The PDK used here is IHP SG13G2 with a modified .lib file: the timing, capacitance and power values were changed, while the .lef, .gds and wire RC files are unchanged. All results below are for the modified .lib, and differ from what the original PDK gives.

===== config.mk =====
export PLATFORM = ihp-sg13g2
export DESIGN_NAME = switch_debounce8
export DESIGN_NICKNAME = d
export VERILOG_FILES = /design/src/rtl/sw_pkg.sv /design/src/rtl/debounce_bit.sv /design/src/rtl/switch_debounce8.sv
export SDC_FILE = /design/constraint.sdc
export NUM_CORES = 1
export LEC_CHECK = 0
export ABC_AREA = 1
export ABC_CLOCK_PERIOD_IN_PS = 800
export BUFFER_PORTS_ARGS = -buffer_cell sg13g2_buf_2
export CAP_MARGIN = 20
export CORE_MARGIN = 35
export CORE_UTILIZATION = 53
export DETAILED_ROUTE_END_ITERATION = 6
export LIB_FILES = /design/modified/sg13g2_stdcell_typ_1p20V_25C.lib
export PLACE_DENSITY = 0.77
export SYNTH_ARGS = -nofsm -noshare
export SYNTH_HDL_FRONTEND = slang
export SYNTH_HIERARCHICAL = 1
export SYNTH_SLANG_ARGS = --single-unit

===== constraint.sdc =====
create_clock -name i_clk -period 0.8 [get_ports i_clk]
set_input_delay 0.04 -clock i_clk [delete_from_list [all_inputs] [get_ports i_clk]]
set_output_delay 0.04 -clock i_clk [all_outputs]
set_load 0.005 [all_outputs]

===== src/rtl/sw_pkg.sv =====
// Shared constants and helpers for the switch conditioning path that feeds
// the 8-to-3 priority encoder and the seven-segment display.
package sw_pkg;

    localparam int DEB_STABLE_DEFAULT = 16;
    localparam int DEB_SYNC_DEFAULT   = 2;

    // Width of a counter that must reach STABLE_CYCLES-1 without wrapping.
    function automatic int cnt_width(input int stable_cycles);
        return $clog2(stable_cycles);
    endfunction

endpackage


===== src/rtl/debounce_bit.sv =====
// One switch channel: synchroniser chain, stability counter and the
// debounced level. A level is accepted only after STABLE_CYCLES mismatches.
module debounce_bit
    import sw_pkg::*;
#(
    parameter int STABLE_CYCLES = DEB_STABLE_DEFAULT,
    parameter int SYNC_STAGES   = DEB_SYNC_DEFAULT
) (
    input  logic i_clk,
    input  logic i_rst,
    input  logic i_raw,
    output logic o_level,
    output logic o_level_next
);

    localparam int              CW   = cnt_width(STABLE_CYCLES);
    localparam logic [CW-1:0]   LAST = CW'(STABLE_CYCLES - 1);

    logic [SYNC_STAGES-1:0] r_sync;
    logic [CW-1:0]          r_cnt;
    logic                   r_level;
    logic                   w_s;
    logic                   w_accept;

    assign w_s          = r_sync[SYNC_STAGES-1];
    assign w_accept     = (w_s != r_level) && (r_cnt == LAST);
    assign o_level_next = w_accept ? w_s : r_level;
    assign o_level      = r_level;

    // NOTE: non-blocking assignments so every flop samples the pre-edge values.
    always_ff @(posedge i_clk) begin
        if (i_rst) begin
            r_sync  <= '0;
            r_cnt   <= '0;
            r_level <= 1'b0;
        end else begin
            r_sync <= {r_sync[SYNC_STAGES-2:0], i_raw};
            if (w_s == r_level) begin
                r_cnt <= '0;
            end else if (w_accept) begin
                r_level <= w_s;
                r_cnt   <= '0;
            end else begin
                r_cnt <= r_cnt + 1'b1;
            end
        end
    end

endmodule


===== src/rtl/switch_debounce8.sv =====
// Debounces WIDTH code switches plus the enable switch and flags every
// change of the debounced word with a one-cycle registered pulse.
module switch_debounce8
    import sw_pkg::*;
#(
    parameter int WIDTH         = 8,
    parameter int STABLE_CYCLES = DEB_STABLE_DEFAULT,
    parameter int SYNC_STAGES   = DEB_SYNC_DEFAULT
) (
    input  logic             i_clk,
    input  logic             i_rst,
    input  logic [WIDTH-1:0] i_sw,
    input  logic             i_en_sw,
    output logic [WIDTH-1:0] o_code,
    output logic             o_en,
    output logic             o_change
);

    logic [WIDTH:0] w_raw;
    logic [WIDTH:0] w_word;
    logic [WIDTH:0] w_next_word;
    logic           r_change;

    assign w_raw = {i_en_sw, i_sw};

    for (genvar g = 0; g <= WIDTH; g++) begin : g_chan
        debounce_bit #(
            .STABLE_CYCLES(STABLE_CYCLES),
            .SYNC_STAGES  (SYNC_STAGES)
        ) u_bit (
            .i_clk       (i_clk),
            .i_rst       (i_rst),
            .i_raw       (w_raw[g]),
            .o_level     (w_word[g]),
            .o_level_next(w_next_word[g])
        );
    end

    // Comparing next word with the current one lets the pulse land in the
    // same cycle the new word appears, while still coming from a flop.
    always_ff @(posedge i_clk) begin
        if (i_rst) begin
            r_change <= 1'b0;
        end else begin
            r_change <= (w_next_word != w_word);
        end
    end

    assign o_code   = w_word[WIDTH-1:0];
    assign o_en     = w_word[WIDTH];
    assign o_change = r_change;

endmodule


===== ihp-sg13g2_excerpts/config.mk =====
# From ihp-sg13g2/config.mk (excerpt)
# The design's config.mk overrides what is set with ?=.
export DONT_USE_CELLS += \
sg13g2_lgcp_1 \
sg13g2_sighold \
sg13g2_slgcp_1 \
sg13g2_dfrbp_2
export IO_PLACER_V ?= Metal2
export IO_PLACER_H ?= Metal3
export CORE_MARGIN ?= 17.5
export PLACE_DENSITY ?= 0.65
export MIN_ROUTING_LAYER    ?= Metal2
export MAX_ROUTING_LAYER    ?= Metal5

===== ihp-sg13g2_excerpts/tech.lef =====
# From ihp-sg13g2/lef/sg13g2_tech.lef (excerpt)
LAYER Metal2
  TYPE ROUTING ;
  DIRECTION VERTICAL ;
  PITCH 0.48 ;
  WIDTH 0.20 ;
END Metal2
LAYER Metal3
  TYPE ROUTING ;
  DIRECTION HORIZONTAL ;
  PITCH 0.42 ;
  WIDTH 0.20 ;
END Metal3
LAYER Metal4
  TYPE ROUTING ;
  DIRECTION VERTICAL ;
  PITCH 0.48 ;
  WIDTH 0.20 ;
END Metal4
LAYER Metal5
  TYPE ROUTING ;
  DIRECTION HORIZONTAL ;
  PITCH 0.42 ;
  WIDTH 0.20 ;
END Metal5
# From ihp-sg13g2/lef/sg13g2_stdcell.lef (excerpt)
SITE CoreSite
  CLASS CORE ;
  SIZE 0.48 BY 3.78 ;
END CoreSite

===== ihp-sg13g2_excerpts/setRC.tcl =====
# From ihp-sg13g2/setRC.tcl (excerpt)
# kohm/um and pF/um, for estimates until the routed wires are extracted.
set_layer_rc -layer Metal2 -resistance 2.53519E-03 -capacitance 1.69121E-04
set_layer_rc -layer Metal3 -resistance 1.54329E-03 -capacitance 1.82832E-04
set_layer_rc -layer Metal4 -resistance 6.31424E-04 -capacitance 1.66454E-04
set_layer_rc -layer Metal5 -resistance 6.84051E-04 -capacitance 8.57431E-05
set_wire_rc -signal -resistance 2.07259E-03 -capacitance 1.73072E-04
set_wire_rc -clock -resistance 2.48603E-03 -capacitance 1.44812E-04

===== ihp-sg13g2_excerpts/modified/cells.lib =====
/* modified .lib: these are not the original PDK's values */
/* Excerpt of the modified library that the flow read. It holds, for a selection of cell families,
   the type with the most total area after synthesis (run 1). Some cells of the worst setup path
   after layout (run 1) are included. Delay tables are given for some arcs of that path, cut to the
   rows and columns near its slews and loads. Further tables are examples, with their first few
   index points only. Other cells, attributes and tables are omitted. */
/* /design/modified/sg13g2_stdcell_typ_1p20V_25C.lib (modified) */
library (sg13g2_stdcell_typ_1p20V_25C) {
  delay_model : table_lookup;
  capacitive_load_unit (1,pf);
  leakage_power_unit : "1pW";
  time_unit : "1ns";
  voltage_unit : "1V";
  nom_voltage : 1.2;
  power_lut_template (POWER_7x7ds1) {
    variable_1 : input_transition_time;
    variable_2 : total_output_net_capacitance;
  }
  lu_table_template (TIMING_DELAY_7x7ds1) {
    variable_1 : input_net_transition;
    variable_2 : total_output_net_capacitance;
  }
  power_lut_template (passive_POWER_7x1ds1) {
    variable_1 : input_transition_time;
  }
  cell (sg13g2_dfrbpq_1) {
    area : 48.9888;
    cell_leakage_power : 944.455;
    pin (Q) {
      direction : "output";
      function : "IQ";
      max_capacitance : 0.3;
      timing () {
        related_pin : "CLK";
        timing_sense : non_unate;
        timing_type : rising_edge;
        cell_rise (TIMING_DELAY_7x7ds1) {
          index_1 ("0.0186, 0.0966");
          index_2 ("0.001, 0.0234, 0.039");
          values ( \
            "0.159438, 0.225987, 0.270169", \
            "0.197761, 0.264896, 0.309197" \
          );
        }
      }
    }
    pin (CLK) {
      direction : "input";
      capacitance : 0.00290816;
      internal_power () {
        rise_power (passive_POWER_7x1ds1) {
          index_1 ("0.0186, 0.0966, 0.174");
          values ( \
            "0.0115991, 0.0111935, 0.0112212" \
          );
        }
      }
    }
    pin (D) {
      direction : "input";
      capacitance : 0.0014906;
    }
    pin (RESET_B) {
      direction : "input";
      capacitance : 0.00534099;
    }
    ff (IQ,IQN) {
      clear : "RESET_B'";
      clocked_on : "CLK";
      next_state : "D";
    }
  }
  cell (sg13g2_inv_1) {
    area : 5.4432;
    cell_leakage_power : 115.926;
    pin (Y) {
      direction : "output";
      function : "!(A)";
      max_capacitance : 0.3;
      timing () {
        related_pin : "A";
        timing_sense : negative_unate;
        timing_type : combinational;
        cell_rise (TIMING_DELAY_7x7ds1) {
          index_1 ("0.0186, 0.0966, 0.174");
          index_2 ("0.001, 0.0234, 0.039");
          values ( \
            "0.0176856, 0.0730113, 0.110198", \
            "0.0342567, 0.109546, 0.148214", \
            "0.042535, 0.138486, 0.181664" \
          );
        }
      }
    }
    pin (A) {
      direction : "input";
      capacitance : 0.00332624;
    }
  }
  cell (sg13g2_nand2_2) {
    area : 10.8864;
    cell_leakage_power : 314.766;
    pin (Y) {
      direction : "output";
      function : "!(A*B)";
      max_capacitance : 0.6;
      timing () {
        related_pin : "A";
        timing_sense : negative_unate;
        timing_type : combinational;
        cell_fall (TIMING_DELAY_7x7ds1) {
          index_1 ("0.0186, 0.0966");
          index_2 ("0.001, 0.0468, 0.078");
          values ( \
            "0.0241503, 0.111784, 0.169637", \
            "0.0423379, 0.1478, 0.206356" \
          );
        }
      }
    }
    pin (A) {
      direction : "input";
      capacitance : 0.00676586;
    }
    pin (B) {
      direction : "input";
      capacitance : 0.00691289;
    }
  }
  cell (sg13g2_nor2_1) {
    area : 7.2576;
    pin (Y) {
      direction : "output";
      function : "!(A+B)";
      max_capacitance : 0.3;
      timing () {
        related_pin : "A";
        timing_sense : negative_unate;
        timing_type : combinational;
        cell_rise (TIMING_DELAY_7x7ds1) {
          index_1 ("0.0186, 0.0966");
          index_2 ("0.001, 0.0234");
          values ( \
            "0.0322999, 0.133146", \
            "0.0505202, 0.157111" \
          );
        }
      }
    }
    pin (A) {
      direction : "input";
      capacitance : 0.00364882;
    }
    pin (B) {
      direction : "input";
      capacitance : 0.00350287;
    }
  }
  cell (sg13g2_nor2_2) {
    area : 10.8864;
    pin (Y) {
      direction : "output";
      function : "!(A+B)";
      max_capacitance : 0.3;
      timing () {
        related_pin : "B";
        timing_sense : negative_unate;
        timing_type : combinational;
        cell_rise (TIMING_DELAY_7x7ds1) {
          index_1 ("0.0186, 0.0966");
          index_2 ("0.001, 0.0234, 0.039");
          values ( \
            "0.0239169, 0.0764742, 0.111631", \
            "0.0397204, 0.102596, 0.138542" \
          );
        }
      }
    }
    pin (A) {
      direction : "input";
      capacitance : 0.00696398;
    }
    pin (B) {
      direction : "input";
      capacitance : 0.00672518;
    }
  }
  cell (sg13g2_nor2b_1) {
    area : 9.072;
    cell_leakage_power : 291.778;
    pin (Y) {
      direction : "output";
      function : "!(A+!B_N)";
      max_capacitance : 0.3;
      timing () {
        related_pin : "A";
        timing_sense : negative_unate;
        timing_type : combinational;
        cell_fall (TIMING_DELAY_7x7ds1) {
          index_1 ("0.0186, 0.0966");
          index_2 ("0.001, 0.0234");
          values ( \
            "0.016836, 0.0567586", \
            "0.033171, 0.0922368" \
          );
        }
      }
      internal_power () {
        related_pin : "B_N";
        rise_power (POWER_7x7ds1) {
          index_1 ("0.0186, 0.0966");
          index_2 ("0.001, 0.0234, 0.039");
          values ( \
            "0.00707266, 0.00734378, 0.00732443", \
            "0.00691116, 0.0072582, 0.00741006" \
          );
        }
      }
    }
    pin (A) {
      direction : "input";
      capacitance : 0.00350818;
    }
    pin (B_N) {
      direction : "input";
      capacitance : 0.00271912;
    }
  }
  cell (sg13g2_tiehi) {
    area : 7.2576;
    cell_leakage_power : 76.0666;
    pin (L_HI) {
      direction : "output";
      function : "1";
    }
  }
  cell (sg13g2_xnor2_1) {
    area : 14.5152;
    cell_leakage_power : 379.796;
    pin (Y) {
      direction : "output";
      function : "!(A^B)";
      max_capacitance : 0.3;
      timing () {
        related_pin : "A";
        timing_sense : non_unate;
        timing_type : combinational;
        cell_rise (TIMING_DELAY_7x7ds1) {
          index_1 ("0.0186, 0.0966, 0.174");
          index_2 ("0.001, 0.0234, 0.039");
          values ( \
            "0.0505884, 0.173366, 0.257003", \
            "0.0762022, 0.203282, 0.287257", \
            "0.0921139, 0.229121, 0.313822" \
          );
        }
      }
      internal_power () {
        related_pin : "B";
        rise_power (POWER_7x7ds1) {
          index_1 ("0.0186, 0.0966, 0.174");
          index_2 ("0.001, 0.0234");
          values ( \
            "0.00795466, 0.0079216", \
            "0.00761747, 0.00777512", \
            "0.00762305, 0.00778906" \
          );
        }
      }
    }
    pin (A) {
      direction : "input";
      capacitance : 0.00517205;
    }
    pin (B) {
      direction : "input";
      capacitance : 0.00468125;
    }
  }
}

Results with the modified .lib:
# After elaboration in Yosys (flattened, before gate mapping)
# Index checks and enable logic that the tools add are counted.
[op_classes] order_cmp=0 shifts=0 bitwise_logic=0 reduce_logical=18 addsub=9 div_mod_pow=0 eq_ne=28 muxes=9 n_mul=0
[ops] op="$add A4 B1 Y4 const B" n=9
[ops] op="$eq A4 B4 Y1 const B" n=9
[ops] op="$reduce_or A3 Y1" n=9
[ops] op="$eq A1 B1 Y1" n=9
[ops] op="$logic_and A1 B1 Y1" n=9
[ops] op="$mux W1" n=9
[ops] op="$ne A1 B1 Y1" n=9
[ops] op="$ne A9 B9 Y1" n=1
[totals] ff_bits=64 mem_count=0 wordCells=92 mem_bits_ro=0 input_bits=11 ram_bits=0 latchBits=0 out_inout_bits=10

# Depth between registers and ports, before layout
# Gate-level depths: netlist (run 1).
[logic_depth] ltp_word=4 depth_mapped=11 mapped_depth_nobuf=11

# By module
# Netlist (run 1), hierarchy kept.
[modules_own_cells] module="debounce_bit" area_per_inst_um2=569.7 cells_per_inst=33 instances=9
[modules_own_cells] module="switch_debounce8" area_per_inst_um2=268.5 cells_per_inst=22 instances=1

# Worst setup path before layout (run 1)
# No wires, ideal clock.
[synth_path] path_type="reg-to-reg" start="register g_chan[3].u_bit.r_cnt[0]" end="register r_change, in the netlist o_change" setup_ns=0.118 slack_ns=-0.043 path_stages_with_launch=11 t_arrival_ns=0.725 cell_sequence="dfrbpq_1 > nand2_2 > nor2_2 > nand2_2 > nor2_2 > nor2_1 > xor2_1 > nor3_1 > nand2_1 > nor2b_1 > nor2b_1"
[synth_via] elab_chain_cells=4
[synth_rtl] element="start, declared" line_no="debounce_bit.sv:20" rtl="logic [CW-1:0] r_cnt;"
[synth_rtl] element="start signal, assigned" line_no="debounce_bit.sv:44" rtl="r_cnt <= r_cnt + 1'b1;"
[synth_rtl] element="$eq A4 B4 Y1" line_no="debounce_bit.sv:26" rtl="assign w_accept = (w_s != r_level) && (r_cnt == LAST);"
[synth_rtl] element="$logic_and A1 B1 Y1" line_no="debounce_bit.sv:26"
[synth_rtl] element="$mux W1" line_no="debounce_bit.sv:27" rtl="assign o_level_next = w_accept ? w_s : r_level;"
[synth_rtl] element="named net w_next_word[3]" line_no="switch_debounce8.sv:21" rtl="logic [WIDTH:0] w_next_word;"
[synth_rtl] element="$ne A9 B9 Y1" line_no="switch_debounce8.sv:45" rtl="r_change <= (w_next_word != w_word);"
[synth_rtl] element="end signal, assigned" line_no="switch_debounce8.sv:45"
[synth_rtl] element="end, declared" line_no="switch_debounce8.sv:22" rtl="logic r_change;"
# The timed path passes the listed nets, and every way through them passes these cells.
# A chain may end at the register's enable or synchronous reset.

# Worst setup path after layout (run 1)
[layout_path] start="register g_chan[0].u_bit.r_cnt[0]" end="register r_change, in the netlist o_change"
[layout_via] elab_chain_cells=4
[layout_rtl] element="start, declared" line_no="debounce_bit.sv:20"
[layout_rtl] element="start signal, assigned" line_no="debounce_bit.sv:44"
[layout_rtl] element="$eq A4 B4 Y1" line_no="debounce_bit.sv:26"
[layout_rtl] element="$logic_and A1 B1 Y1" line_no="debounce_bit.sv:26"
[layout_rtl] element="$mux W1" line_no="debounce_bit.sv:27"
[layout_rtl] element="named net w_next_word[0]" line_no="switch_debounce8.sv:21"
[layout_rtl] element="$ne A9 B9 Y1" line_no="switch_debounce8.sv:45"
# The timed path passes the listed nets, and every way through them passes these cells.

# The excerpt's cells in the synthesized netlist (run 1)
[synth_cell_usage] cell="dfrbpq_1" n=64 total_area_um2=3135.3
[synth_cell_usage] cell="nor2b_1" n=50 total_area_um2=453.6
[synth_cell_usage] cell="nor2_1" n=55 total_area_um2=399.2
[synth_cell_usage] cell="xnor2_1" n=16 total_area_um2=232.2
[synth_cell_usage] cell="inv_1" n=37 total_area_um2=201.4
[synth_cell_usage] cell="nand2_2" n=18 total_area_um2=196.0
[synth_cell_usage] cell="nor2_2" n=18 total_area_um2=196.0
[synth_cell_usage] cell="tiehi" n=10 total_area_um2=72.6
[synth_cell_usage] cell="types not in the excerpt (4)" n=51 total_area_um2=509.8
[synth_cell_usage] cell="total" n=319 total_area_um2=5396.0

# Worst setup path after layout (run 1), arc by arc
# With extracted wires. A load is pins plus wire; the timer also models wire resistance, so a delay can differ from the table's value at that load.
[layout_launch] path_type="reg-to-reg" launch_clk_at_ns=0.4128
[layout_path_arcs] cell="dfrbpq_1" arc="CLK->Q" edges="rise->rise" input_wire_delay_ns=0.0000 in_slew_ns=0.0381 fanout=2 output_load_pF=0.0125 cell_delay_ns=0.2033
[layout_path_arcs] cell="nand2_2" arc="A->Y" edges="rise->fall" input_wire_delay_ns=0.0001 in_slew_ns=0.0609 fanout=3 output_load_pF=0.0184 cell_delay_ns=0.0708
[layout_path_arcs] cell="nor2_2" arc="B->Y" edges="fall->rise" input_wire_delay_ns=0.0002 in_slew_ns=0.0610 fanout=2 output_load_pF=0.0138 cell_delay_ns=0.0655
[layout_path_arcs] cell="nand2_2" arc="A->Y" edges="rise->fall" input_wire_delay_ns=0.0002 in_slew_ns=0.0597 fanout=2 output_load_pF=0.0128 cell_delay_ns=0.0588
[layout_path_arcs] cell="nor2_2" arc="B->Y" edges="fall->rise" input_wire_delay_ns=0.0000 in_slew_ns=0.0475 fanout=2 output_load_pF=0.0108 cell_delay_ns=0.0544
[layout_path_arcs] cell="nor2_1" arc="B->Y" edges="rise->fall" input_wire_delay_ns=0.0001 in_slew_ns=0.0494 fanout=1 output_load_pF=0.0068 cell_delay_ns=0.0355
[layout_path_arcs] cell="xnor2_1" arc="A->Y" edges="fall->rise" input_wire_delay_ns=0.0001 in_slew_ns=0.0330 fanout=1 output_load_pF=0.0078 cell_delay_ns=0.0927
[layout_path_arcs] cell="nand2_1" arc="A->Y" edges="rise->fall" input_wire_delay_ns=0.0001 in_slew_ns=0.0864 fanout=1 output_load_pF=0.0114 cell_delay_ns=0.0877
[layout_path_arcs] cell="nor2_1" arc="A->Y" edges="fall->rise" input_wire_delay_ns=0.0003 in_slew_ns=0.0728 fanout=1 output_load_pF=0.0030 cell_delay_ns=0.0544
[layout_path_arcs] cell="nor2b_1" arc="B_N->Y" edges="rise->rise" input_wire_delay_ns=0.0000 in_slew_ns=0.0371 fanout=1 output_load_pF=0.0042 cell_delay_ns=0.0758
[layout_path_arcs] cell="nor2b_1" arc="A->Y" edges="rise->fall" input_wire_delay_ns=0.0000 in_slew_ns=0.0417 fanout=1 output_load_pF=0.0021 cell_delay_ns=0.0239
[layout_path_end] t_arrival_ns=1.2367 t_required_ns=1.1015 slack_ns=-0.1352

Results with the modified .lib:
==> impl_results.rst, run 1 <==
.. list-table::
   :header-rows: 1

   * - Metric
     - Value
   * - Final clock period utilization by the worst path
     - 1.169
   * - GRT Total Usage
     - 0.04258
   * - Vias in the first global route
     - 2,444
   * - Switching share of power
     - 0.1435
   * - Top post-synthesis cells by count
     - sg13g2_dfrbpq_1 (64), sg13g2_nor2_1 (55), sg13g2_nor2b_1 (50), sg13g2_inv_1 (37), sg13g2_nor3_1 (28)
   * - Number of standard cells in the layout, taps in and fillers out
     - 538
   * - Signal arrival time at the worst endpoint
     - 1240 ps
   * - Overall die area
     - 29,210 um^2
   * - Placed Instances
     - 482
   * - Antenna-violating nets left
     - 0
   * - Syn Std Cell Area
     - 5396 um^2
   * - Area used by sequential logic in the layout
     - 3152 um^2
   * - Delay of the slowest cell on the worst path
     - 200 ps
   * - DR pass1 iterations
     - 4
   * - Switching power of the nets
     - 1143 uW
   * - Remaining DRCs
     - 0
   * - Classification of the worst-slack hold path
     - input pin to flip-flop
   * - I/O pin count
     - 21
   * - Cell at the slowest stage of the critical path
     - sg13g2_dfrbpq_1
   * - Buffers added on ports
     - 20
   * - Proportion of layout cells with a drive suffix above 1
     - 0.2286
   * - Clock tree root buffer cell
     - sg13g2_buf_4
   * - Number of nets in the final layout
     - 537
   * - Power Density
     - 1042 nW/um^2
   * - Library cell with the highest instance count after synthesis
     - sg13g2_dfrbpq_1
   * - Worst-path fanout max
     - 3
   * - Placeable core region
     - 9526 um^2
   * - Register share of total power
     - 0.580
   * - Family of cells with the greatest summed delay on the critical path
     - simple AND/OR/NAND/NOR gates
   * - Top cell type's share of synthesized area
     - 0.5810
   * - Initial Util
     - 0.5665
   * - Area leader, netlist
     - sg13g2_dfrbpq_1
   * - Worst slew margin relative to its limit
     - 0.8978
   * - Number of warnings printed during yosys synthesis
     - 12
   * - Clock tree buffer depth
     - 2
   * - Crit path required time
     - 1100 ps
   * - Largest cells by area after synthesis
     - sg13g2_dfrbpq_1 (58%), sg13g2_nor2b_1 (8.4%), sg13g2_nor2_1 (7.4%)
   * - Clock tree from TritonCTS
     - built
   * - Min cycle time layout
     - 935.2 ps
   * - Clock latency on the worst-skew pair
     - 410 ps
   * - Multi-input gate area
     - 2038 um^2
   * - Finished Core Util
     - 0.8025
   * - Post-Place Setup Slack
     - -144.6 ps
   * - Run status
     - finished, violations left
   * - Vias per std cell
     - 4.426
   * - Part of the power in combinational logic
     - 0.030
   * - Global-route wire length before repair
     - 14,100 um
   * - Number of max-fanout violations in the final report
     - 1
   * - Tap Count
     - 0
   * - #FFs+latches synth
     - 64
   * - Flip-flop cell with the highest count after synthesis
     - sg13g2_dfrbpq_1
   * - Max rail drop VDD
     - 0.01009 V
   * - Violations in the final reports
     - max-fanout violations, negative setup slack
   * - Capturing element type of the critical path
     - flip-flop
   * - Clock transition at the registers of the reported paths
     - 40 ps
   * - Total chip power
     - 7965 uW
   * - Wire length on Metal4
     - 168 um
   * - Routed WL
     - 8594 um
   * - Die H
     - 170.9 um
   * - Wire per inst
     - 15.97 um
   * - Count of routing violations after the opening detailed-route iteration
     - 111
   * - Area overhead of the layout relative to synthesis
     - 41.66%
   * - Peak Freq
     - 1069 MHz
   * - Final Hold Viols
     - 0
   * - Int Power
     - 6821 uW
   * - Unrepaired setup endpoints after global routing
     - yes
   * - TritonCTS Buffers
     - 17
   * - Worst-Margin Slew
     - 256.2 ps
   * - CP bufs+invs
     - 0
   * - Number of max-slew violations in the final report
     - 0
   * - Count of distinct cell types in the synthesized netlist
     - 12
   * - Number of filler instances in the final layout
     - 391
   * - Element type at the critical path start
     - flip-flop
   * - Grt total ovfl
     - 0
   * - Horizontal die dimension
     - 170.9 um
   * - Count of clock tree sinks
     - 64
   * - Routability congestion estimate from global placement
     - 0.4872
   * - Final count of negative-setup-slack endpoints
     - 9
   * - Avg Synthesized Cell Area
     - 16.92 um^2
   * - Gate count of the mapped netlist
     - 319
   * - Crit Path Class
     - flip-flop to flip-flop
   * - Metal3 wire length
     - 3234 um
   * - Total routed wire length on the Metal2 layer
     - 5190 um
   * - Detailed-route via count
     - 2,381
   * - Final HPWL from detailed placement
     - 6313 um
   * - Setup total negative slack
     - -351.4 ps
   * - Power share of the clock group
     - 0.390
   * - List of cells traversed by the critical path
     - nand2_2 > nor2_2 > nand2_2 > nor2_2 > nor2_1 > xnor2_1 > nand2_1 > nor2_1 > nor2b_1 > nor2b_1
   * - Placement Rows
     - 25
   * - Number of levels in the clock H-tree
     - 4
   * - Pin count of the biggest net entering global routing
     - 17
   * - Number of antenna violations at the first check in global routing
     - 0
   * - Final WS setup
     - -135.2 ps
   * - Standby leakage power
     - 0.2537 uW
   * - Number of inserted diodes
     - 0
   * - Sequential area share after synthesis
     - 0.5810
   * - Worst-case clock skew
     - 6.660 ps
   * - Maximum capacitance violations
     - 0
## state kept, by name (all words and copies together) (netlist names)
register and flops:
o_change 1, g_chan.u_bit/r_cnt 36, g_chan.u_bit/r_sync 18, g_chan.u_bit/o_level 9
## routing by layer
metal,GRT usage,vias to the layer above,part of all wire
Metal1,-,1386,-
Metal2,0.1140,969,0.60
Metal3,0.06195,26,0.38
Metal4,0,0,0.020
Metal5,0,-,0
## final timing paths
path                                                 from                         to  slack [ps]  cells past startpoint
worst max register to register   g_chan[0].u_bit/r_cnt[0]                   o_change        -140                     10
worst min register to register  g_chan[3].u_bit/r_sync[0]  g_chan[3].u_bit/r_sync[1]         250                      1
worst min-delay path                                i_rst  g_chan[5].u_bit/r_sync[0]           2                      3
worst max-delay path             g_chan[0].u_bit/r_cnt[0]                   o_change        -140                     10
## timing repair
action,in CTS,in global routing
setup buffers,9,3
pin swaps,1,7
endpoints found under the hold margin,17,0
setup endpoints to repair,10,28
resized for setup,18,23
hold buffers,14,0
## cell type report
| type | instances | area share |
|---|---|---|
| multi-input cells | 208 | 0.2666 |
| repair buffers | 134 | 0.1690 |
| clock buffers | 31 | 0.06456 |
| flip-flops and latches | 64 | 0.4123 |
| tie cells | 64 | 0.06076 |
| inverters | 37 | 0.02682 |
## worst reg2reg max path, stage by stage, from the launching register on
cell,delay (ps)
sg13g2_dfrbpq_1,200
sg13g2_nand2_2,70
sg13g2_nor2_2,70
sg13g2_nand2_2,60
sg13g2_nor2_2,50
sg13g2_nor2_1,40
sg13g2_xnor2_1,90
sg13g2_nand2_1,90
sg13g2_nor2_1,50
sg13g2_nor2b_1,80
sg13g2_nor2b_1,20
## layout by cell type (no fill, tap or decap)
cell type,synthesis,layout
sg13g2_buf_1,0,95
sg13g2_buf_2,0,30
sg13g2_buf_4,0,2
sg13g2_buf_8,0,24
sg13g2_dfrbpq_1,64,55
sg13g2_dfrbpq_2,0,9
sg13g2_dlygate4sd3_1,0,14
sg13g2_inv_1,37,35
sg13g2_inv_2,0,2
sg13g2_nand2_1,13,8
sg13g2_nand2_2,18,23
sg13g2_nor2_1,55,52
sg13g2_nor2_2,18,21
sg13g2_nor2b_1,50,50
sg13g2_nor3_1,28,25
sg13g2_nor3_2,9,12
sg13g2_tiehi,10,64
sg13g2_xnor2_1,16,16
sg13g2_xor2_1,1,1
## per-stage QoR
| stage | hold slack (ps) | cell area [um^2] |
|---|---|---|
| after detailed placement | 187.0 | 6648 |
| final | 2.328 | 7644 |
| after floorplan | 88.91 | 5792 |
| after global placement | 186.3 | 6648 |
| after CTS | 1.797 | 7497 |
| after global routing | 12.40 | 7644 |
## power groups by stage
stage | clock network [uW] | logic, uW | registers, uW
after CTS | 3160 | 233 | 4620
after global routing | 3310 | 264 | 4620
final | 3110 | 241 | 4620
after global placement | 0 | 181 | 4670
after detailed placement | 0 | 184 | 4670
after floorplan | 0 | 110 | 4670
## kinds of logic after synthesis
logic type	count (synthesis)	share of synthesized area
xor+xnor	17	0.04573
other cells	10	0.01345
simple gates	191	0.3225
buf+inv	37	0.03732
flops	64	0.5810
No activity file was read; power rests on OpenSTA's default activity.
==> inputs of run 2 (changes only) <==
Settings changed: CORE_MARGIN 35 to unset, RECOVER_POWER set to 25.
Results with the modified .lib:
==> impl_results.rst, run 2 (synthesis gave the netlist of run 1 again) <==
.. list-table::
   :header-rows: 1

   * - Metric
     - Value
   * - Run status
     - finished, violations left
   * - Violations in the final reports
     - max-fanout violations, negative setup slack
   * - Final count of negative-setup-slack endpoints
     - 9 (unchanged)
   * - Global-route wire length before repair
     - 13,580 um (-3.7%)
   * - Final Hold Viols
     - 0 (unchanged)
   * - Worst-path fanout max
     - 3 (unchanged)
   * - List of cells traversed by the critical path
     - nand2_2 > nor2_2 > nand2_2 > nor2_2 > nor2_1 > xor2_1 > nor3_2 > nand2_2 > nor2b_1 > nor2b_1
   * - Setup total negative slack
     - -260.9 ps (+90.51 ps)
   * - Number of filler instances in the final layout
     - 413 (+5.6%)
   * - Worst setup path startpoint
     - g_chan[3].u_bit/r_cnt[0]
   * - Reg-to-reg critical path endpoint
     - o_change
   * - Initial Util
     - 0.5473 (-0.01918)
   * - Clock tree root buffer cell
     - sg13g2_buf_4
   * - Number of antenna violations at the first check in global routing
     - 0 (unchanged)
   * - Number of standard cells in the layout, taps in and fillers out
     - 542 (+0.74%)
   * - Depth of the worst hold-timing path
     - 3 (unchanged)
   * - Placement Rows
     - 26 (+4.0%)
   * - CP bufs+invs
     - 0 (unchanged)
   * - Leading cell type in the layout, fill and taps excluded
     - sg13g2_buf_1
   * - Max rail drop VDD
     - 0.009508 V (-5.7%)
   * - Standby leakage power
     - 0.2774 uW (+9.3%)
   * - Number of levels in the clock H-tree
     - 4 (unchanged)
   * - Element type at the critical path start
     - flip-flop
   * - Reg2Reg Launch Point
     - g_chan[3].u_bit/r_cnt[0]
   * - Clock latency on the worst-skew pair
     - 410 ps (about the same)
   * - TritonCTS Buffers
     - 17 (unchanged)
   * - Number of nets in the final layout
     - 541 (+0.74%)
   * - Count of routing violations after the opening detailed-route iteration
     - 80 (-28%)
   * - Capturing element type of the critical path
     - flip-flop
   * - Tap Count
     - 0 (unchanged)
   * - Final clock period utilization by the worst path
     - 1.173 (+0.003989)
   * - Proportion of layout cells with a drive suffix above 1
     - 0.2269 (-0.001687)
   * - Vias in the first global route
     - 2,439 (-0.20%)
   * - Remaining DRCs
     - 0 (unchanged)
   * - DR pass1 iterations
     - 4 (unchanged)
   * - Worst slew margin relative to its limit
     - 0.8999 (+0.002089)
   * - Pin count of the biggest net entering global routing
     - 17 (unchanged)
   * - Vias per std cell
     - 4.327 (-2.2%)
   * - Routability congestion estimate from global placement
     - 0.4591 (-5.8%)
   * - Classification of the worst-slack hold path
     - input pin to flip-flop
   * - Instance count on the critical path
     - 10 (unchanged)
   * - Horizontal die dimension
     - 135.9 um (-20%)
   * - Setup slack, reg-to-reg
     - -140 ps (about the same)
   * - Maximum capacitance violations
     - 0 (unchanged)
   * - Min cycle time layout
     - 938.4 ps (+3.191 ps)
   * - Number of max-fanout violations in the final report
     - 1 (unchanged)
   * - Routed WL
     - 8167 um (-5.0%)
   * - Multi-input gate area
     - 2045 um^2 (+0.36%)
   * - Register with the most flip-flops
     - g_chan.u_bit/r_cnt
   * - Peak Freq
     - 1066 MHz (-0.34%)
   * - Overall die area
     - 18,470 um^2 (-37%)
   * - Worst-Margin Slew
     - 251.0 ps (-5.240 ps)
   * - Placeable core region
     - 9859 um^2 (+3.5%)
   * - Crit path required time
     - 1090 ps (about the same)
   * - Worst-case clock skew
     - 7.815 ps (+1.154 ps)
   * - Number of inserted diodes
     - 0 (unchanged)
   * - Worst hold slack
     - 193.3 ps (+191.0 ps)
   * - Cell at the slowest stage of the critical path
     - sg13g2_dfrbpq_2
   * - Area overhead of the layout relative to synthesis
     - 42.33%
   * - Worst setup path end
     - o_change
   * - Grt total ovfl
     - 0 (unchanged)
   * - Clock tree buffer depth
     - 2 (unchanged)
   * - Count of clock tree sinks
     - 64 (unchanged)
   * - GRT Total Usage
     - 0.06690 (+0.02433)
   * - Antenna-violating nets left
     - 0 (unchanged)
   * - Clock transition at the registers of the reported paths
     - 40 ps (about the same)
   * - Placed Instances
     - 482 (unchanged)
   * - Final HPWL from detailed placement
     - 5905 um (-6.5%)
   * - Area used by sequential logic in the layout
     - 3153 um^2 (about the same)
   * - Worst reg-to-reg path cell count
     - 10 (unchanged)
   * - Flip-flop count of the largest register after layout
     - 36 (unchanged)
   * - Clock tree from TritonCTS
     - built
   * - Signal arrival time at the worst endpoint
     - 1230 ps (about the same)
   * - Detailed-route via count
     - 2,345 (-1.5%)
   * - Unrepaired setup endpoints after global routing
     - yes
   * - Crit Path Class
     - flip-flop to flip-flop
   * - Number of max-slew violations in the final report
     - 0 (unchanged)
   * - Final WS setup
     - -138.4 ps (-3.191 ps)
   * - Highest-count cells in the layout ignoring fill and taps
     - sg13g2_buf_1 (98), sg13g2_tiehi (64), sg13g2_nor2_1 (54), sg13g2_dfrbpq_1 (54), sg13g2_nor2b_1 (50)
   * - Library cell appearing most often on the critical path
     - sg13g2_nand2_2
   * - I/O pin count
     - 21 (unchanged)
   * - Buffers added on ports
     - 20 (unchanged)
   * - Die H
     - 135.9 um (-20%)
   * - Wire per inst
     - 15.07 um (-5.7%)
   * - Family of cells with the greatest summed delay on the critical path
     - simple AND/OR/NAND/NOR gates
   * - Power Density
     - 1037 nW/um^2 (-0.50%)
   * - Total chip power
     - 7962 uW (about the same)
   * - Delay of the slowest cell on the worst path
     - 200 ps (about the same)
## run 2: how the worst min path moves through the flow
stage | startpoint | to | slack [ps]
after CTS | i_sw[3] | g_chan[3].u_bit/r_sync[0] | 170
after detailed placement | i_sw[6] | g_chan[6].u_bit/r_sync[0] | 190
after floorplan | i_rst | g_chan[0].u_bit/r_sync[0] | 90
after global routing | i_en_sw | g_chan[8].u_bit/r_sync[0] | 160
final | i_en_sw | g_chan[8].u_bit/r_sync[0] | 190
after global placement | i_sw[3] | g_chan[3].u_bit/r_sync[0] | 180
## run 2: where the power goes
| part | total, uW | internal, uW | switching [uW] |
|---|---|---|---|
| combinational | 242 | 137 | 104 |
| sequential | 4620 | 4600 | 19.2 |
| clock | 3100 | 2080 | 1020 |
| total | 7960 | 6820 | 1140 |
## run 2: area by class of cell
class                      instances  area share
multi-input combinational        208      0.2662
clock buffer                      31     0.06426
inverter                          37     0.02646
sequential                        64      0.4106
tie                               64     0.06048
timing repair buffer             138      0.1720
## run 2: worst reg2reg max path, stage by stage, from the launching register on
cell	delay (ps)
sg13g2_dfrbpq_2	200
sg13g2_nand2_2	60
sg13g2_nor2_2	70
sg13g2_nand2_2	60
sg13g2_nor2_2	50
sg13g2_nor2_1	30
sg13g2_xor2_1	100
sg13g2_nor3_2	110
sg13g2_nand2_2	60
sg13g2_nor2b_1	50
sg13g2_nor2b_1	30
## run 2: metal layers
layer / vias up / GRT usage / routed length [um]
Metal5: - / 0 / 0
Metal2: 934 / 0.1872 / 5154
Metal4: 0 / 0 / 112
Metal3: 19 / 0.09196 / 2900
Metal1: 1392 / - / -
## run 2: metrics by stage
step	setup WS (ps)	utilization	cell area, um^2
after floorplan	-31.84	-	5792
after global placement	-129.3	0.6761	6666
after detailed placement	-182.9	0.6761	6666
after CTS	-133.5	0.7626	7519
after global routing	-216.9	0.7790	7680
final	-138.4	0.7790	7680
## run 2: what timing repair did
item / 4_1_cts / 5_1_grt
setup buffers: 10 / 3
hold endpoints to repair: 18 / 0
pin swaps: 0 / 10
gates cloned: 0 / 0
hold buffers: 16 / 0
setup endpoints to repair: 10 / 29
gates resized for setup: 11 / 32
==> inputs of run 3 (changes only) <==
Settings changed: BUFFER_PORTS_ARGS -buffer_cell sg13g2_buf_2 to unset, CORE_ASPECT_RATIO set to 0.7, CORE_UTILIZATION 53 to 55, DONT_BUFFER_PORTS set to 1.
Results with the modified .lib:
==> impl_results.rst, run 3 (synthesis gave the netlist of run 1 again) <==
.. list-table::
   :header-rows: 1

   * - Metric
     - Value
   * - Clock tree buffer depth
     - 2 (unchanged)
   * - Highest-count cells in the layout ignoring fill and taps
     - sg13g2_buf_1 (85), sg13g2_tiehi (64), sg13g2_nor2_1 (54), sg13g2_dfrbpq_1 (54), sg13g2_nor2b_1 (49)
   * - Crit Path Class
     - flip-flop to flip-flop
   * - Worst hold slack
     - 79.90 ps (-113.4 ps)
   * - Unrepaired setup endpoints after global routing
     - yes
   * - Placement Rows
     - 21 (-19%)
   * - Number of antenna violations at the first check in global routing
     - 0 (unchanged)
   * - Pin count of the biggest net entering global routing
     - 38 (+21)
   * - Worst-Margin Slew
     - 663.8 ps (+412.9 ps)
   * - Area overhead of the layout relative to synthesis
     - 35.44%
   * - Worst reg-to-reg path cell count
     - 10 (unchanged)
   * - Highest routed metal layer
     - Metal4
   * - Count of routing violations after the opening detailed-route iteration
     - 79 (-1.3%)
   * - Clock tree from TritonCTS
     - built
   * - Violations in the final reports
     - max-fanout violations, negative setup slack
   * - Worst-case clock skew
     - 3.758 ps (-4.056 ps)
   * - Number of levels in the clock H-tree
     - 4 (unchanged)
   * - Worst slew margin relative to its limit
     - 0.7352 (-0.1647)
   * - Final clock period utilization by the worst path
     - 1.137 (-0.03556)
   * - Horizontal die dimension
     - 153.4 um (+13%)
   * - Final count of negative-setup-slack endpoints
     - 30 (+21)
   * - Clock latency on the worst-skew pair
     - 410 ps (about the same)
   * - Max rail drop VDD
     - 0.01177 V (+24%)
   * - Antenna-violating nets left
     - 0 (unchanged)
   * - Final HPWL from detailed placement
     - 5619 um (-4.8%)
   * - Standby leakage power
     - 0.2600 uW (-6.3%)
   * - Routability congestion estimate from global placement
     - 0.4619 (+0.61%)
   * - Initial Util
     - 0.5757 (+0.02839)
   * - Post-route standard cell area excluding fillers
     - 7308 um^2 (-4.8%)
   * - Delay of the slowest cell on the worst path
     - 210 ps (about the same)
   * - Flip-flop count of the largest register after layout
     - 36 (unchanged)
   * - Number of nets in the final layout
     - 505 (-6.7%)
   * - Wire per inst
     - 15.91 um (+5.6%)
   * - Setup slack, reg-to-reg
     - -110 ps (+30 ps)
   * - Total placed instance area
     - 6387 um^2 (-4.2%)
   * - Reg2Reg Launch Point
     - g_chan[6].u_bit/r_cnt[0]
   * - Total routed wire length on the Metal2 layer
     - 4775 um (-7.4%)
   * - Number of standard cells in the layout, taps in and fillers out
     - 506 (-6.6%)
   * - Final Hold Viols
     - 0 (unchanged)
   * - Capturing element type of the critical path
     - flip-flop
   * - Remaining DRCs
     - 0 (unchanged)
   * - Post-Place Setup Slack
     - -139.3 ps (+43.59 ps)
   * - Finished Core Util
     - 0.7797 (about the same)
   * - Buffers added on ports
     - 0 (-100%)
   * - Final WS setup
     - -110.0 ps (+28.45 ps)
   * - Maximum capacitance violations
     - 0 (unchanged)
   * - Depth of the worst hold-timing path
     - 2 (-1)
   * - GRT Total Usage
     - 0.06655 (-0.0003516)
   * - Count of clock tree sinks
     - 64 (unchanged)
   * - Post CTS Setup Buffer Count
     - 0 (-10)
   * - Peak Freq
     - 1099 MHz (+3.1%)
   * - Vias in the first global route
     - 2,411 (-1.1%)
   * - Proportion of layout cells with a drive suffix above 1
     - 0.1739 (-0.05302)
   * - Worst-path fanout max
     - 3 (unchanged)
   * - Register with the most flip-flops
     - g_chan.u_bit/r_cnt
   * - Wire length on Metal4
     - 143 um (+28%)
   * - Routed WL
     - 8051 um (-1.4%)
   * - Number of max-slew violations in the final report
     - 0 (unchanged)
   * - Run status
     - finished, violations left
   * - Classification of the worst-slack hold path
     - input pin to flip-flop
   * - Min-delay src
     - i_rst
   * - Power Density
     - 1089 nW/um^2 (+5.1%)
   * - Clock transition at the registers of the reported paths
     - 40 ps (about the same)
   * - Overall die area
     - 18,080 um^2 (-2.1%)
   * - Reg-to-reg critical path endpoint
     - o_change
   * - I/O pin count
     - 21 (unchanged)
   * - Placed Instances
     - 454 (-5.8%)
   * - Number of inserted diodes
     - 0 (unchanged)
   * - Global-route wire length before repair
     - 13,560 um (-0.16%)
   * - Element type at the critical path start
     - flip-flop
   * - Crit path required time
     - 1090 ps (about the same)
   * - Clock tree root buffer cell
     - sg13g2_buf_4
   * - Signal arrival time at the worst endpoint
     - 1200 ps (-30 ps)
   * - Tap Count
     - 0 (unchanged)
   * - DR pass1 iterations
     - 4 (unchanged)
   * - Cell at the slowest stage of the critical path
     - sg13g2_dfrbpq_1
   * - Leading cell type in the layout, fill and taps excluded
     - sg13g2_buf_1
   * - Number of max-fanout violations in the final report
     - 2 (+1)
   * - List of cells traversed by the critical path
     - nand2_2 > nor2_2 > nand2_2 > nor2_2 > nor2_1 > xnor2_1 > nand2_1 > nor2_1 > nor2b_1 > nor2b_1
   * - Grt total ovfl
     - 0 (unchanged)
   * - Detailed-route via count
     - 2,255 (-3.8%)
   * - Number of filler instances in the final layout
     - 398 (-3.6%)
   * - Vias per std cell
     - 4.457 (+3.0%)
   * - Worst Hold End
     - g_chan[0].u_bit/r_sync[1]
   * - Min cycle time layout
     - 910.0 ps (-28.45 ps)
   * - Metal3 wire length
     - 3133 um (+8.0%)
   * - TritonCTS Buffers
     - 17 (unchanged)
   * - Placeable core region
     - 9373 um^2 (-4.9%)
   * - Die H
     - 117.9 um (-13%)
==> run 3: metal layers <==
layer | vias to the layer above | track usage
Metal3 | 24 | 0.1034
Metal2 | 914 | 0.1696
Metal1 | 1317 | -
Metal5 | - | 0
Metal4 | 0 | 0.001791
==> run 3: final cells by class <==
cell class,instances,area [um^2],area share
sequential,64,3153,0.4315
timing repair buffer,102,978.0,0.1338
tie,64,464.5,0.06356
multi-input combinational,208,2016,0.2758
inverter,37,203.2,0.02781
clock buffer,31,493.5,0.06753
==> run 3: repair_timing <==
item / in CTS / in global routing
resized for setup: 6 / 16
hold buffers: 21 / 2
endpoints found under the hold margin: 64 / 48
setup endpoints to repair: 1 / 14
pin swaps: 2 / 2
==> run 3: how the worst max path moves through the flow <==
stage / startpoint / slack (ps) / end / depth (start not counted)
CTS: g_chan[8].u_bit/r_cnt[1] / -130 / o_change / 11
finish: g_chan[6].u_bit/r_cnt[0] / -110 / o_change / 10
global route: g_chan[5].u_bit/r_cnt[0] / -220 / o_change / 11
detailed placement: g_chan[5].u_bit/r_cnt[1] / -140 / o_change / 11
floorplan: g_chan[3].u_bit/r_cnt[1] / -30 / o_change / 10
global placement: g_chan[3].u_bit/r_cnt[1] / -130 / o_change / 10
==> run 3: power by group <==
part	internal [uW]	switching [uW]	total, uW
Combinational	127	87.5	215
Sequential	4600	19.3	4620
Clock	2080	1050	3130
Total	6810	1150	7960
==> run 3: worst max-delay path: cells and delay by family (launching register included) <==
kind / cells / cell delay, ps
AND/OR/NAND/NOR: 9 / 510
XOR/XNOR: 1 / 80
flip-flops: 1 / 210
==> run 3: through the flow <==
stage / setup TNS [ps] / total power, uW
global placement: -130.7 / 4792
finish: -591.1 / 7960
detailed placement: -139.3 / 4796
floorplan: -31.84 / 4778
CTS: -127.7 / 7991
global route: -2552 / 8196
